## config.mk

```make
export PLATFORM = ihp-sg13g2
export DESIGN_NAME = countdown_timer_32bit
export DESIGN_NICKNAME = d
export VERILOG_FILES = /design/src/rtl/countdown_timer_32bit_pkg.sv /design/src/rtl/countdown_timer_32bit_sat_decrement.sv /design/src/rtl/countdown_timer_32bit.sv
export SDC_FILE = /design/constraint.sdc
export NUM_CORES = 1
export LEC_CHECK = 0
export BUFFER_PORTS_ARGS = -buffer_cell sg13g2_buf_2
export CAP_MARGIN = 15
export CORE_MARGIN = 20
export CORE_UTILIZATION = 36
export CTS_CLUSTER_DIAMETER = 50
export DETAILED_ROUTE_END_ITERATION = 16
export PLACE_DENSITY = 0.59
export SLEW_MARGIN = 20
export SYNTH_ARGS = -nofsm -noshare
export SYNTH_HDL_FRONTEND = slang
export SYNTH_SLANG_ARGS = --single-unit
```

## constraint.sdc

```tcl
create_clock -name clk -period 5.5 [get_ports clk]
set_input_delay 1.1 -clock clk [delete_from_list [all_inputs] [get_ports clk]]
set_output_delay 1.1 -clock clk [all_outputs]
set_load 0.02 [all_outputs]
```

## src/rtl/countdown_timer_32bit_pkg.sv

```systemverilog
// rtl/countdown_timer_32bit_pkg.sv - shared state encoding and width defaults for the timer family
package countdown_timer_32bit_pkg;

    localparam int DEFAULT_WIDTH     = 32;
    localparam int DEFAULT_OFF_WIDTH = 8;

    typedef enum logic [1:0] {
        ST_IDLE = 2'd0,
        ST_RUN  = 2'd1,
        ST_DONE = 2'd2
    } state_e;

    // Total decrement for one RUN cycle: the base tick plus an optional offset.
    function automatic logic [DEFAULT_WIDTH-1:0] calc_dec(
        input logic                         sub_en,
        input logic [DEFAULT_OFF_WIDTH-1:0] off
    );
        calc_dec = DEFAULT_WIDTH'(1) + (sub_en ? DEFAULT_WIDTH'(off) : '0);
    endfunction

endpackage

```

## src/rtl/countdown_timer_32bit_sat_decrement.sv

```systemverilog
// rtl/countdown_timer_32bit_sat_decrement.sv - saturating subtract of dec from count, with zero flags
module countdown_timer_32bit_sat_decrement #(
    parameter int WIDTH = 32
) (
    input  logic [WIDTH-1:0] count_i,
    input  logic [WIDTH-1:0] dec_i,
    output logic [WIDTH-1:0] next_o,
    output logic             next_zero_o,
    output logic             count_zero_o
);

    logic [WIDTH:0] count_ext;
    logic [WIDTH:0] dec_ext;
    logic           underflow;

    // Compare one bit wider so a large dec can never alias to a small one.
    assign count_ext    = {1'b0, count_i};
    assign dec_ext      = {1'b0, dec_i};
    assign underflow    = (count_ext <= dec_ext);
    assign next_o       = underflow ? '0 : (count_i - dec_i);
    assign next_zero_o  = (next_o == '0);
    assign count_zero_o = (count_i == '0);

endmodule

```

## src/rtl/countdown_timer_32bit.sv

```systemverilog
// rtl/countdown_timer_32bit.sv - loadable saturating down-counter with expiry pulse and optional auto-reload
module countdown_timer_32bit
    import countdown_timer_32bit_pkg::*;
#(
    parameter int WIDTH       = DEFAULT_WIDTH,
    parameter int OFF_WIDTH   = DEFAULT_OFF_WIDTH,
    parameter int AUTO_RELOAD = 0
) (
    input  logic                 clk,
    input  logic                 reset,
    input  logic                 load,
    input  logic [WIDTH-1:0]     loadVal,
    input  logic                 start,
    input  logic                 halt,
    input  logic                 subStart,
    input  logic [OFF_WIDTH-1:0] para,
    output logic [WIDTH-1:0]     count,
    output logic                 zero,
    output logic                 expired,
    output logic                 busy
);

    localparam bit AR_EN = (AUTO_RELOAD != 0);

    state_e           state_q, state_d;
    logic [WIDTH-1:0] count_q, count_d;
    logic [WIDTH-1:0] reload_q, reload_d;
    logic             expired_q, expired_d;
    logic             busy_q;

    logic [WIDTH-1:0] dec_w;
    logic [WIDTH-1:0] next_w;
    logic             next_zero_w;
    logic             count_zero_w;

    assign dec_w = WIDTH'(1) + (subStart ? {{(WIDTH-OFF_WIDTH){1'b0}}, para} : '0);

    countdown_timer_32bit_sat_decrement #(
        .WIDTH(WIDTH)
    ) u_sat_dec (
        .count_i      (count_q),
        .dec_i        (dec_w),
        .next_o       (next_w),
        .next_zero_o  (next_zero_w),
        .count_zero_o (count_zero_w)
    );

    always_comb begin
        state_d   = state_q;
        count_d   = count_q;
        reload_d  = reload_q;
        expired_d = 1'b0;
        if (load) begin
            count_d  = loadVal;
            reload_d = loadVal;
            state_d  = ST_IDLE;
        end else begin
            unique case (state_q)
                ST_IDLE: begin
                    if (start && !count_zero_w) begin
                        state_d = ST_RUN;
                    end
                end
                ST_RUN: begin
                    if (halt) begin
                        state_d = ST_IDLE;
                    end else if (count_zero_w) begin
                        // Reload cycle of auto-reload mode: this cycle is the "+1" of the period.
                        if (reload_q == '0) begin
                            state_d = ST_IDLE;
                        end else begin
                            count_d = reload_q;
                        end
                    end else begin
                        count_d = next_w;
                        if (next_zero_w) begin
                            expired_d = 1'b1;
                            if (!AR_EN) begin
                                state_d = ST_DONE;
                            end
                        end
                    end
                end
                ST_DONE: begin
                    state_d = ST_DONE;
                end
                default: begin
                    state_d = ST_IDLE;
                end
            endcase
        end
    end

    always_ff @(posedge clk) begin
        if (!reset) begin
            state_q   <= ST_IDLE;
            count_q   <= '0;
            reload_q  <= '0;
            expired_q <= 1'b0;
            busy_q    <= 1'b0;
        end else begin
            state_q   <= state_d;
            count_q   <= count_d;
            reload_q  <= reload_d;
            expired_q <= expired_d;
            busy_q    <= (state_d == ST_RUN);
        end
    end

    assign count   = count_q;
    assign zero    = count_zero_w;
    assign expired = expired_q;
    assign busy    = busy_q;

endmodule
```

* Yosys cells after proc, flatten, opt, wreduce, memory -nomap -nowiden
Index checks and enable logic that the tools add are counted.
** Storage, ports and cells
- Bits in registers :: 68
- Input port bits :: 46
- Output and inout bits :: 35
- Logic and storage cells :: 39
** Cells by class
- $add $sub $neg :: 2
- Order comparisons :: 1
- Equal/unequal tests :: 5
- Muxes and demuxes :: 15
- Bitwise logic cells :: 2
- Reduce and logical (&&, ||, !) cells :: 9
** Operators with widths (number)
- $mux W32 :: 6
- $logic_not A32 Y1 :: 3
- $le A32 B9 Y1 :: 1
- $sub A32 B9 Y32 :: 1
- $mux W2 :: 6
- $add A1 B8 Y9 const A :: 1
- $mux W8 :: 1
- $pmux W2 S3 :: 1
- $reduce_or A5 Y1 :: 1
- $eq A2 B1 Y1 const B :: 2
- $ne A3 B3 Y1 const B :: 1
- $reduce_and A3 Y1 :: 1
- $eq A2 B2 Y1 const B :: 1
- $logic_not A2 Y1 :: 1
- $ne A2 B2 Y1 const B :: 1
- $not A1 Y1 :: 2
- $reduce_bool A2 Y1 :: 1
- $logic_and A1 B1 Y1 :: 1
- $logic_not A1 Y1 :: 1
- $mux W1 :: 1

* Depth between registers and ports, before layout
Gate-level depths: netlist of the first run.
- Depth in word-level cells :: 11
- Depth in mapped cells :: 16
- Mapped depth without buffers :: 11

* Modules after synthesis
From an unflattened synthesis of the first run, not the netlist that was laid out.
** Second synthesis, totals
- Cell total of the unflattened synthesis :: 861
- Area total of the unflattened synthesis :: 10781.1 um^2
** By module, submodules not included
- countdown_timer_32bit :: instances 1, cells each 453, area each 6709.7 um^2, sequential area each 3282.2 um^2
- countdown_timer_32bit_sat_decrement :: instances 1, cells each 408, area each 4071.4 um^2, sequential area each 0.0 um^2

* Worst setup path after synthesis of the first run
Ideal clock, no wire load.
- Path type :: input-to-reg
- Start point :: input port para[2]
- End point :: register count_q[9], in the netlist count[9]
- Library setup time :: 125 ps
- Arrival time :: 2802 ps
- Required time :: 5375 ps
- Slack :: 2573 ps
- Cell stages on the path :: 14
- Path buffers :: 4
- Cell sequence :: and4_1 > buf_8 > nand4_1 > o21ai_1 > a21oi_2 > a21o_1 > or4_1 > and2_1 > buf_2 > and2_1 > buf_2 > buf_8 > a221oi_1 > o21ai_1
** Between the ends
- Word-level cells in the longest chain between the ends :: 8
- Elaborated cells between the ends (all ways) :: 9
- Those cells by class :: 2 x add/sub; 1 x order compare; 6 x mux
** RTL lines
- start, declared :: RTL line countdown_timer_32bit.sv:16 : input logic [OFF_WIDTH-1:0] para,
- $mux W8 * :: RTL line countdown_timer_32bit.sv:36 : assign dec_w = WIDTH'(1) + (subStart ? {{(WIDTH-OFF_WIDTH){1'b0}}, para} : '0);
- $add A1 B8 Y9 * :: RTL line countdown_timer_32bit.sv:36
- $sub A32 B9 Y32 or $le A32 B9 Y1 (tied branches) :: RTL line countdown_timer_32bit_sat_decrement.sv:20, countdown_timer_32bit_sat_decrement.sv:19
- $mux W32 * :: RTL line countdown_timer_32bit_sat_decrement.sv:20 : assign next_o = underflow ? '0 : (count_i - dec_i);
- $mux W32 * :: RTL line countdown_timer_32bit.sv:67 : end else if (count_zero_w) begin
- $mux W32 * :: RTL line countdown_timer_32bit.sv:65 : if (halt) begin
- $mux W32 * :: RTL line countdown_timer_32bit.sv:58 : unique case (state_q)
- $mux W32 * :: RTL line countdown_timer_32bit.sv:53 : if (load) begin
- end signal, assigned :: RTL line countdown_timer_32bit.sv:103 : count_q <= count_d;
- end, declared :: RTL line countdown_timer_32bit.sv:26 : logic [WIDTH-1:0] count_q, count_d;
Every way passes the cells marked *; elsewhere a longest branch is shown, timed or not. The select of a mux whose other input is x is not followed.
A chain may end at the register's enable or synchronous reset.

* Worst setup path after layout of the first run
- Start point :: input port subStart
- End point :: register count_q[21], in the netlist count[21]
** Between the ends
- Word-level cells in the longest chain between the ends :: 8
- Elaborated cells between the ends (all ways) :: 9
- Those cells by class :: 2 x add/sub; 1 x order compare; 6 x mux
** RTL lines
- start, declared :: RTL line countdown_timer_32bit.sv:15 : input logic subStart,
- $mux W8 * :: RTL line countdown_timer_32bit.sv:36
- $add A1 B8 Y9 * :: RTL line countdown_timer_32bit.sv:36
- $sub A32 B9 Y32 or $le A32 B9 Y1 (tied branches) :: RTL line countdown_timer_32bit_sat_decrement.sv:20, countdown_timer_32bit_sat_decrement.sv:19
- $mux W32 * :: RTL line countdown_timer_32bit_sat_decrement.sv:20
- $mux W32 * :: RTL line countdown_timer_32bit.sv:67
- $mux W32 * :: RTL line countdown_timer_32bit.sv:65
- $mux W32 * :: RTL line countdown_timer_32bit.sv:58
- $mux W32 * :: RTL line countdown_timer_32bit.sv:53
Marks and branches as above.

==> results.py, run 1 <==
metrics = {
    "outcome": {
        "outcome": "finished, violations left",
        "violations": "fanout limit",
    },
    "synth": {
        "synth-seq-cells": 67,
        "synthSimpleGateAreaFrac_pct": 27.7,
        "synth_comb_area_leader": "simple AND/OR/NAND/NOR gates",
        "synth_cell_types": 39,
        "synthesis.instances": 657,
        "synth_xor_area_share_pct": 3.09,
        "synth_top_area_share_pct": 36.7,
        "syn_area_sq_um": 8930,
        "synth_area_leaders": "dfrbpq_1, a21oi_1, nand2_1, o21ai_1, nor2_1",
        "synth.area.mux_share_pct": 1.44,
        "seq_area_frac_synth_pct": 36.7,
        "synth_compound_area_share_pct": 22.3,
        "avgSynthCellArea_sq_um": 13.6,
        "synth_top_area_cell": "dfrbpq_1",
        "ys_warn_count": 1,
        "synthFlopType": "dfrbpq_1",
    },
    "cts": {
        "cts_sinks": 67,
        "hold_buffers": 0,
        "cts_setup_buffers": 0,
        "cts_resized": 0,
        "clock_latency_ns": 0.29,
        "htreeDepth": 4,
        "cts_tree": "built",
        "cts_buffers": 17,
        "clock_path_buffers": 2,
        "clk_pin_slew_worst_paths_ns": 0.03,
        "cts_root_buffer": "buf_8",
    },
    "timing": {
        "hold_viol_final": 0,
        "hold_ws_ns": 0.319,
        "fin_crit_ns": 3.13,
        "drv_fanout": 1,
        "tightest_slew_ns": 0.413,
        "max_slew_margin_pct": 83.5,
        "period_share_pct": 56.8,
        "setup_violations": 0,
        "fin_skew_ns": 0.00459,
        "rsz0062_at_grt": "no",
        "fin_tns_setup_ns": 0,
        "max_freq_mhz": 320,
        "final_max_slew_viol_count": 0,
    },
    "detailed_routing": {
        "drc_errors": 0,
        "wl_per_cell_um": 25.6,
        "detailroute.via_count": 5062,
        "wirelength_mm": 21.4,
        "via_per_inst": 6.07,
        "first_pass_iters": 4,
        "postRouteAntennaNets": 0,
        "drt_iter0_drc": 312,
    },
    "die": {
        "die_y_um": 198,
        "rows": 40,
        "core_region_area_sq_um": 23700,
        "nWellTaps": 0,
        "die_area_sq_um": 39000,
        "start_util_pct": 37.6,
        "fp.dieW_um": 198,
        "io_pins": 81,
    },
    "pwr": {
        "internal_power_mw": 1.26,
        "vdd.ir_drop.worst_mv": 4.23,
        "power_mw": 1.66,
        "power_frac_clock_pct": 37.8,
        "p_leak_nw": 856,
        "pwr-share-seq_pct": 44.3,
        "sw_frac_of_total_pct": 23.7,
        "p_comb_share_pct": 17.9,
        "p_per_area_nw_per_um2": 155,
        "power_switching_uw": 393,
    },
    "place": {
        "dp_hpwl_mm": 17.2,
        "dp.cells": 804,
        "port-buffer-count": 80,
        "place_congestion": 0.526,
    },
    "critical_path": {
        "crit_required_ns": 5.66,
        "crit_end": "count[21]",
        "arrival_ns": 3.29,
        "startpoint": "subStart",
        "cp_max_fo": 8,
        "slowest_delay_ns": 0.28,
        "r2r-end": "count[8]",
        "reg2regPathDepth": 13,
        "critical_path_class": "in -> reg",
        "regToRegStartpoint": "count[11]",
        "start_kind": "input pin",
        "end_kind": "flop",
        "slowest_stage": "or4_1",
        "cp_cell_sequence": "buf_2, buf_1, and2_1, mux2_1, or4_1, a221oi_1, a21o_1, a21oi_1, o21ai_1, and2_2, and2_2, buf_1, nand3_1, a21oi_1",
        "r2r_setup_slack_ns": 2.79,
    },
    "final_layout": {
        "multi_input_area_sq_um": 4870,
        "fin_nets": 869,
        "n_antenna_cell": 0,
        "nFillCells": 1513,
        "area_delta_synth_final_pct": 20.1,
        "final-seq-area_sq_um": 3280,
        "drive_gt1_share_pct": 13.1,
        "fin_cells": 834,
    },
    "global_routing": {
        "antenna_found_initial": 0,
        "grt_max_degree": 17,
        "grt_pass1_wl_mm": 33.6,
        "overflow": 0,
        "grt_util_all_layers_pct": 7.36,
        "grt_pass1_vias": 5139,
    },
    "worst_hold_path": {
        "hold_class": "reg -> reg",
    },
    "run": {
        "drv_cap": 0,
    },
}
## state kept, by name, indices dropped and copies added, names as in the netlist
signal,flops
count,32
reload_q,32
state_q,2
expired,1
## power by group through the flow
stage	Combinational [mW]	Clock [mW]	Sequential, mW
finish	0.298	0.627	0.735
global route	0.327	0.657	0.738
CTS	0.295	0.635	0.735
detailed placement	0.293	0	0.740
global placement	0.289	0	0.739
floorplan	0.208	0	0.744
## routing by layer
layer / part of all wire [%] / vias up / GRT usage [%] / wire (um)
Metal5: 0.056 / - / 0 / 12
Metal4: 1.7 / 4 / 0 / 363
Metal3: 47 / 98 / 12.2 / 10100
Metal2: 51 / 2335 / 17.8 / 10900
Metal1: - / 2625 / - / -
## worst min path at each step
stage	start	to	slack [ns]	cells after the start
detailed placement	reload_q[0]	reload_q[0]	0.31	2
global placement	reload_q[0]	reload_q[0]	0.31	2
floorplan	reload_q[0]	reload_q[0]	0.29	2
finish	reload_q[0]	reload_q[0]	0.32	2
global route	reload_q[13]	reload_q[13]	0.33	2
CTS	reload_q[0]	reload_q[0]	0.32	2
## synthesized netlist by cell type (18+ instances only)
cell	instances
nor3_1	18
nand2b_1	24
nand2_1	103
nor4_1	20
a21oi_1	97
inv_1	23
buf_1	27
dfrbpq_1	67
nor2_1	36
nand3_1	22
a22oi_1	22
o21ai_1	53
## kinds of logic (layout without fill, tap and decap cells)
kind of cell	Yosys count	in the layout
other cells	1	67
mux	7	7
xor+xnor	19	19
simple gates	283	283
buf+inv	79	190
flops	67	67
compound gates	201	201
## metrics by stage
stage	setup WS, ns	utilization (%)	area (sq um)
6_report	2.37	45.2	10700
5_1_grt	2.22	45.2	10700
4_1_cts	2.43	45.2	10700
3_5_place_dp	2.12	41.7	9900
3_3_place_gp	2.18	41.7	9900
2_1_floorplan	2.57	-	9410
## critical path: cells and delay by family
family                 cells  cell delay, ns
muxes                      1            0.15
AOI/OAI and AO/OA          5            0.80
buffers and inverters      3            0.40
and+or+nand+nor            5            0.85
## area by class of cell
class | count | area share [%]
clock buffer | 17 | 6.99
timing repair buffer | 136 | 10.6
tie | 67 | 4.53
clock inverter | 13 | 0.660
multi-input combinational | 510 | 45.4
sequential | 67 | 30.6
inverter | 24 | 1.23
## placed cells by master, fill, tap and decap left out, types with 15 or more instances in the layout
cell / n
nor2_1: 36
nor4_1: 20
buf_1: 56
a21oi_1: 97
a21o_1: 15
a22oi_1: 22
inv_1: 36
buf_2: 80
nand2b_1: 24
nand3_1: 22
dfrbpq_1: 67
tiehi: 67
o21ai_1: 53
buf_16: 16
nand2_1: 103
nor3_1: 18
Power figures use the tool's default switching activity.
==> run 2, diff against run 1 <==
PLACE_DENSITY = 0.61   (was 0.59)
clock period = 2.8 ns   (was 5.5 ns; I/O delays follow)
==> results.py, run 2 (same netlist as run 1, synthesis figures left out) <==
metrics = {
    "global_routing": {
        "grt_max_degree": 17,
        "grt_pass1_wl_mm": 33.4,
        "overflow": 0,
        "grt_util_all_layers_pct": 7.32,
        "antenna_found_initial": 0,
        "grt_pass1_vias": 5174,
    },
    "timing": {
        "rsz0062_at_grt": "no",
        "hold_viol_final": 0,
        "final_max_slew_viol_count": 0,
        "fin_skew_ns": 0.00451,
        "tightest_slew_ns": 0.370,
        "period_share_pct": 88.0,
        "drv_fanout": 1,
        "fin_tns_setup_ns": 0,
        "max_slew_margin_pct": 85.2,
        "max_freq_mhz": 406,
        "fin_crit_ns": 2.46,
        "setup_violations": 0,
    },
    "cts": {
        "cts_tree": "built",
        "clock_path_buffers": 2,
        "cts_buffers": 17,
        "clock_latency_ns": 0.29,
        "cts_setup_buffers": 0,
        "hold_buffers": 0,
        "clk_pin_slew_worst_paths_ns": 0.03,
        "cts_sinks": 67,
        "htreeDepth": 4,
        "cts_resized": 0,
        "cts_root_buffer": "buf_8",
    },
    "final_layout": {
        "nFillCells": 1509,
        "final_common_cell": "nand2_1",
        "drive_gt1_share_pct": 13.4,
        "fin_nets": 872,
        "fin_cells": 837,
        "area_delta_synth_final_pct": 20.4,
        "n_antenna_cell": 0,
        "final_area_sq_um": 10800,
        "final_cell_mix": "nand2_1, a21oi_1, buf_2",
    },
    "die": {
        "nWellTaps": 0,
        "fp.dieW_um": 198,
        "die_y_um": 198,
        "start_util_pct": 37.6,
        "die_area_sq_um": 39000,
        "io_pins": 81,
        "core_region_area_sq_um": 23700,
        "rows": 40,
    },
    "pwr": {
        "p_per_area_nw_per_um2": 303,
        "power_mw": 3.26,
        "vdd.ir_drop.worst_mv": 11.8,
        "p_leak_nw": 853,
    },
    "critical_path": {
        "regToRegStartpoint": "count[11]",
        "arrival_ns": 2.63,
        "critical_path_class": "in -> reg",
        "start_kind": "input pin",
        "slowest_stage": "or4_1",
        "slowest_delay_ns": 0.28,
        "cp_cell_sequence": "buf_2, buf_1, and2_1, nor2b_1, or4_1, a221oi_1, a21o_1, a21oi_1, o21ai_1, and2_2, and2_2, buf_2, nand3_1, a21oi_1",
        "crit_required_ns": 2.96,
        "cp_max_fo": 8,
        "startpoint": "para[0]",
        "end_kind": "flop",
    },
    "place": {
        "place_area_sq_um": 9930,
        "place_congestion": 0.527,
        "port-buffer-count": 80,
        "dp.cells": 807,
        "dp_hpwl_mm": 17.2,
    },
    "worst_hold_path": {
        "hold_start": "count[4]",
        "hold_class": "reg -> reg",
    },
    "detailed_routing": {
        "wl_per_cell_um": 25.4,
        "drt_iter0_drc": 304,
        "via_per_inst": 6.12,
        "postRouteAntennaNets": 0,
        "drc_errors": 0,
        "detailroute.via_count": 5123,
        "wirelength_mm": 21.2,
        "first_pass_iters": 5,
    },
    "outcome": {
        "outcome": "finished, violations left",
        "violations": "fanout limit",
    },
    "run": {
        "drv_cap": 0,
    },
}
run 2: where the power goes:
group          total [mW]  switching [mW]  internal, mW
clock network        1.23           0.364         0.868
logic               0.587           0.356         0.231
registers            1.44          0.0525          1.39
total                3.26           0.772          2.49
run 2: critical path, delay by kind of cell:
kind                   cells  cell delay, ns
buffers and inverters      3            0.37
AND/OR/NAND/NOR            6            0.91
AO/OA/AOI/OAI              5            0.77
run 2: worst paths after layout:
path	endpoint	slack, ns	cells after the start
worst max-delay path	count[22]	0.34	14
worst min-delay path	count[4]	0.31	2
worst min register to register	count[4]	0.31	2
worst max register to register	count[31]	0.43	12
run 2: cell type report:
cell class	instances	area, sq um	share of cell area (%)
Multi-Input combinational cell	510	4870	45.3
Sequential cell	67	3280	30.5
Timing Repair Buffer	139	1160	10.8
Clock buffer	17	749	6.97
Tie cell	67	486	4.52
Inverter	24	132	1.23
Clock inverter	13	70.8	0.658
run 2: metal layers:
metal	part of all wire, %	wire, um	global-route usage [%]
Metal2	50	10500	17.6
Metal5	0.089	19	0
Metal3	47	9930	12.1
Metal4	3.5	753	0.102
run 2: through the flow:
stage / setup WS (ns) / hold slack, ns / util, %
2_1_floorplan: 0.413 / 0.289 / -
5_1_grt: 0.156 / 0.331 / 45.3
3_5_place_dp: 0.0534 / 0.297 / 41.9
4_1_cts: 0.353 / 0.304 / 45.3
6_report: 0.336 / 0.306 / 45.3
3_3_place_gp: 0.154 / 0.298 / 41.9
==> run 3, diff against run 2 <==
BUFFER_PORTS_ARGS = -buffer_cell sg13g2_buf_4   (was -buffer_cell sg13g2_buf_2)
==> results.py, run 3 (same netlist as run 1, synthesis figures left out) <==
metrics = {
    "critical_path": {
        "slowest_delay_ns": 0.29,
        "cp_num_buf_inv": 2,
        "slowest_stage": "nor4_1",
        "start_kind": "flop",
        "end_kind": "flop",
        "cp_max_fo": 8,
        "crit_required_ns": 2.96,
        "path_common_cell": "nor2_1",
        "arrival_ns": 2.62,
        "r2r_setup_slack_ns": 0.34,
        "cp_cell_sequence": "or4_1, nor4_1, nor2b_1, and4_1, and2_1, a21oi_1, nor2_1, buf_8, buf_2, a21o_1, a22oi_1, nor2_1",
        "cp_top_family": "simple AND/OR/NAND/NOR gates",
        "critical_path_class": "reg -> reg",
    },
    "outcome": {
        "outcome": "finished, violations left",
        "violations": "fanout limit",
    },
    "detailed_routing": {
        "topRoutingLayerUsed": "Metal4",
        "via_per_inst": 6.07,
        "drc_errors": 0,
        "postRouteAntennaNets": 0,
        "metal4_length_um": 444,
        "wl_per_cell_um": 25.7,
        "wl_metal3_mm": 10.0,
        "wl_metal2_mm": 11.1,
        "drt_iter0_drc": 241,
        "detailroute.via_count": 5083,
        "wirelength_mm": 21.5,
        "first_pass_iters": 5,
    },
    "cts": {
        "cts_resized": 0,
        "hold_buffers": 0,
        "cts_root_buffer": "buf_8",
        "cts_buffers": 17,
        "cts_sinks": 67,
        "clk_pin_slew_worst_paths_ns": 0.03,
        "cts_tree": "built",
        "cts_setup_buffers": 0,
        "htreeDepth": 4,
        "clock_path_buffers": 2,
        "clock_latency_ns": 0.30,
    },
    "die": {
        "start_util_pct": 37.6,
        "core_region_area_sq_um": 23700,
        "io_pins": 81,
        "die_area_sq_um": 39000,
        "nWellTaps": 0,
        "die_y_um": 198,
        "fp.dieW_um": 198,
        "rows": 40,
    },
    "place": {
        "place_area_sq_um": 10400,
        "place_congestion": 0.532,
        "port-buffer-count": 80,
        "dp_hpwl_mm": 17.4,
    },
    "final_layout": {
        "drive_gt1_share_pct": 14.1,
        "n_antenna_cell": 0,
        "final_cell_mix": "nand2_1, a21oi_1, buf_4",
        "fin_nets": 873,
        "area_delta_synth_final_pct": 25.7,
        "fin_util_pct": 47.3,
        "final_area_sq_um": 11200,
        "final_common_cell": "nand2_1",
    },
    "timing": {
        "tightest_slew_ns": 0.345,
        "rsz0062_at_grt": "no",
        "max_slew_margin_pct": 86.2,
        "max_freq_mhz": 407,
        "hold_viol_final": 0,
        "drv_fanout": 1,
        "period_share_pct": 87.7,
        "setup_violations": 0,
        "fin_skew_ns": 0.00309,
        "fin_crit_ns": 2.46,
        "fin_tns_setup_ns": 0,
        "final_max_slew_viol_count": 0,
    },
    "run": {
        "drv_cap": 0,
    },
    "global_routing": {
        "grt_util_all_layers_pct": 7.43,
        "antenna_found_initial": 0,
        "grt_pass1_wl_mm": 33.8,
        "grt_pass1_vias": 5138,
        "overflow": 0,
        "grt_max_degree": 17,
    },
    "pwr": {
        "pwr-share-seq_pct": 43.7,
        "p_leak_nw": 840,
        "power_frac_clock_pct": 37.4,
        "vdd.ir_drop.worst_mv": 6.48,
        "power_mw": 3.31,
        "p_per_area_nw_per_um2": 294,
        "power_switching_uw": 781,
        "internal_power_mw": 2.53,
        "p_comb_share_pct": 18.9,
        "sw_frac_of_total_pct": 23.6,
    },
    "worst_hold_path": {
        "hold_class": "reg -> reg",
    },
}
==> run 3: cell types whose count changed in the layout (fill, tap and decap cells not counted) <==
cell / change
buf_2: -77
buf_8: +1
buf_1: -5
buf_4: +82
==> run 3: cell type report <==
cell class              instances  area, sq um
tie cells                      67          486
clock inverters                13         70.8
multi-input cells             510         4870
fillers                      1459        12500
flip-flops and latches         67         3280
clock buffers                  17          749
inverters                      24          132
repair buffers                140         1640
==> run 3: per-layer routing <==
metal	GRT usage, %	vias up
Metal5	0	-
Metal4	0	0
Metal3	12.4	89
Metal2	17.9	2364
Metal1	-	2630
==> run 3: path summary, 6_finish.rpt <==
kind                                    from      endpoint  cells past startpoint
worst min register to register  reload_q[19]  reload_q[19]                      2
worst max-delay path               count[11]      count[8]                     12
worst min-delay path            reload_q[19]  reload_q[19]                      2
worst max register to register     count[11]      count[8]                     12
==> run 3: through the flow <==
| step | std cells | hold slack (ns) | setup slack [ns] |
|---|---|---|---|
| after floorplan | 723 | 0.289 | 0.413 |
| after global placement | 808 | 0.308 | 0.145 |
| after detailed placement | 808 | 0.312 | 0.103 |
| after CTS | 838 | 0.320 | 0.308 |
| after global routing | 838 | 0.339 | 0.126 |
| final | 838 | 0.321 | 0.344 |
==> run 3: tightest hold or removal path, stage by stage, from the launching register on <==
cell and delay, ns:
dfrbpq_1 0.19, nand2_1 0.04, a21oi_1 0.05
==> run 3: power by group through the flow <==
stage	Sequential [mW]	Combinational, mW	Clock (mW)
3_5_place_dp	1.46	0.618	0
4_1_cts	1.45	0.623	1.25
2_1_floorplan	1.46	0.408	0
5_1_grt	1.45	0.686	1.29
3_3_place_gp	1.46	0.608	0
6_report	1.45	0.624	1.24
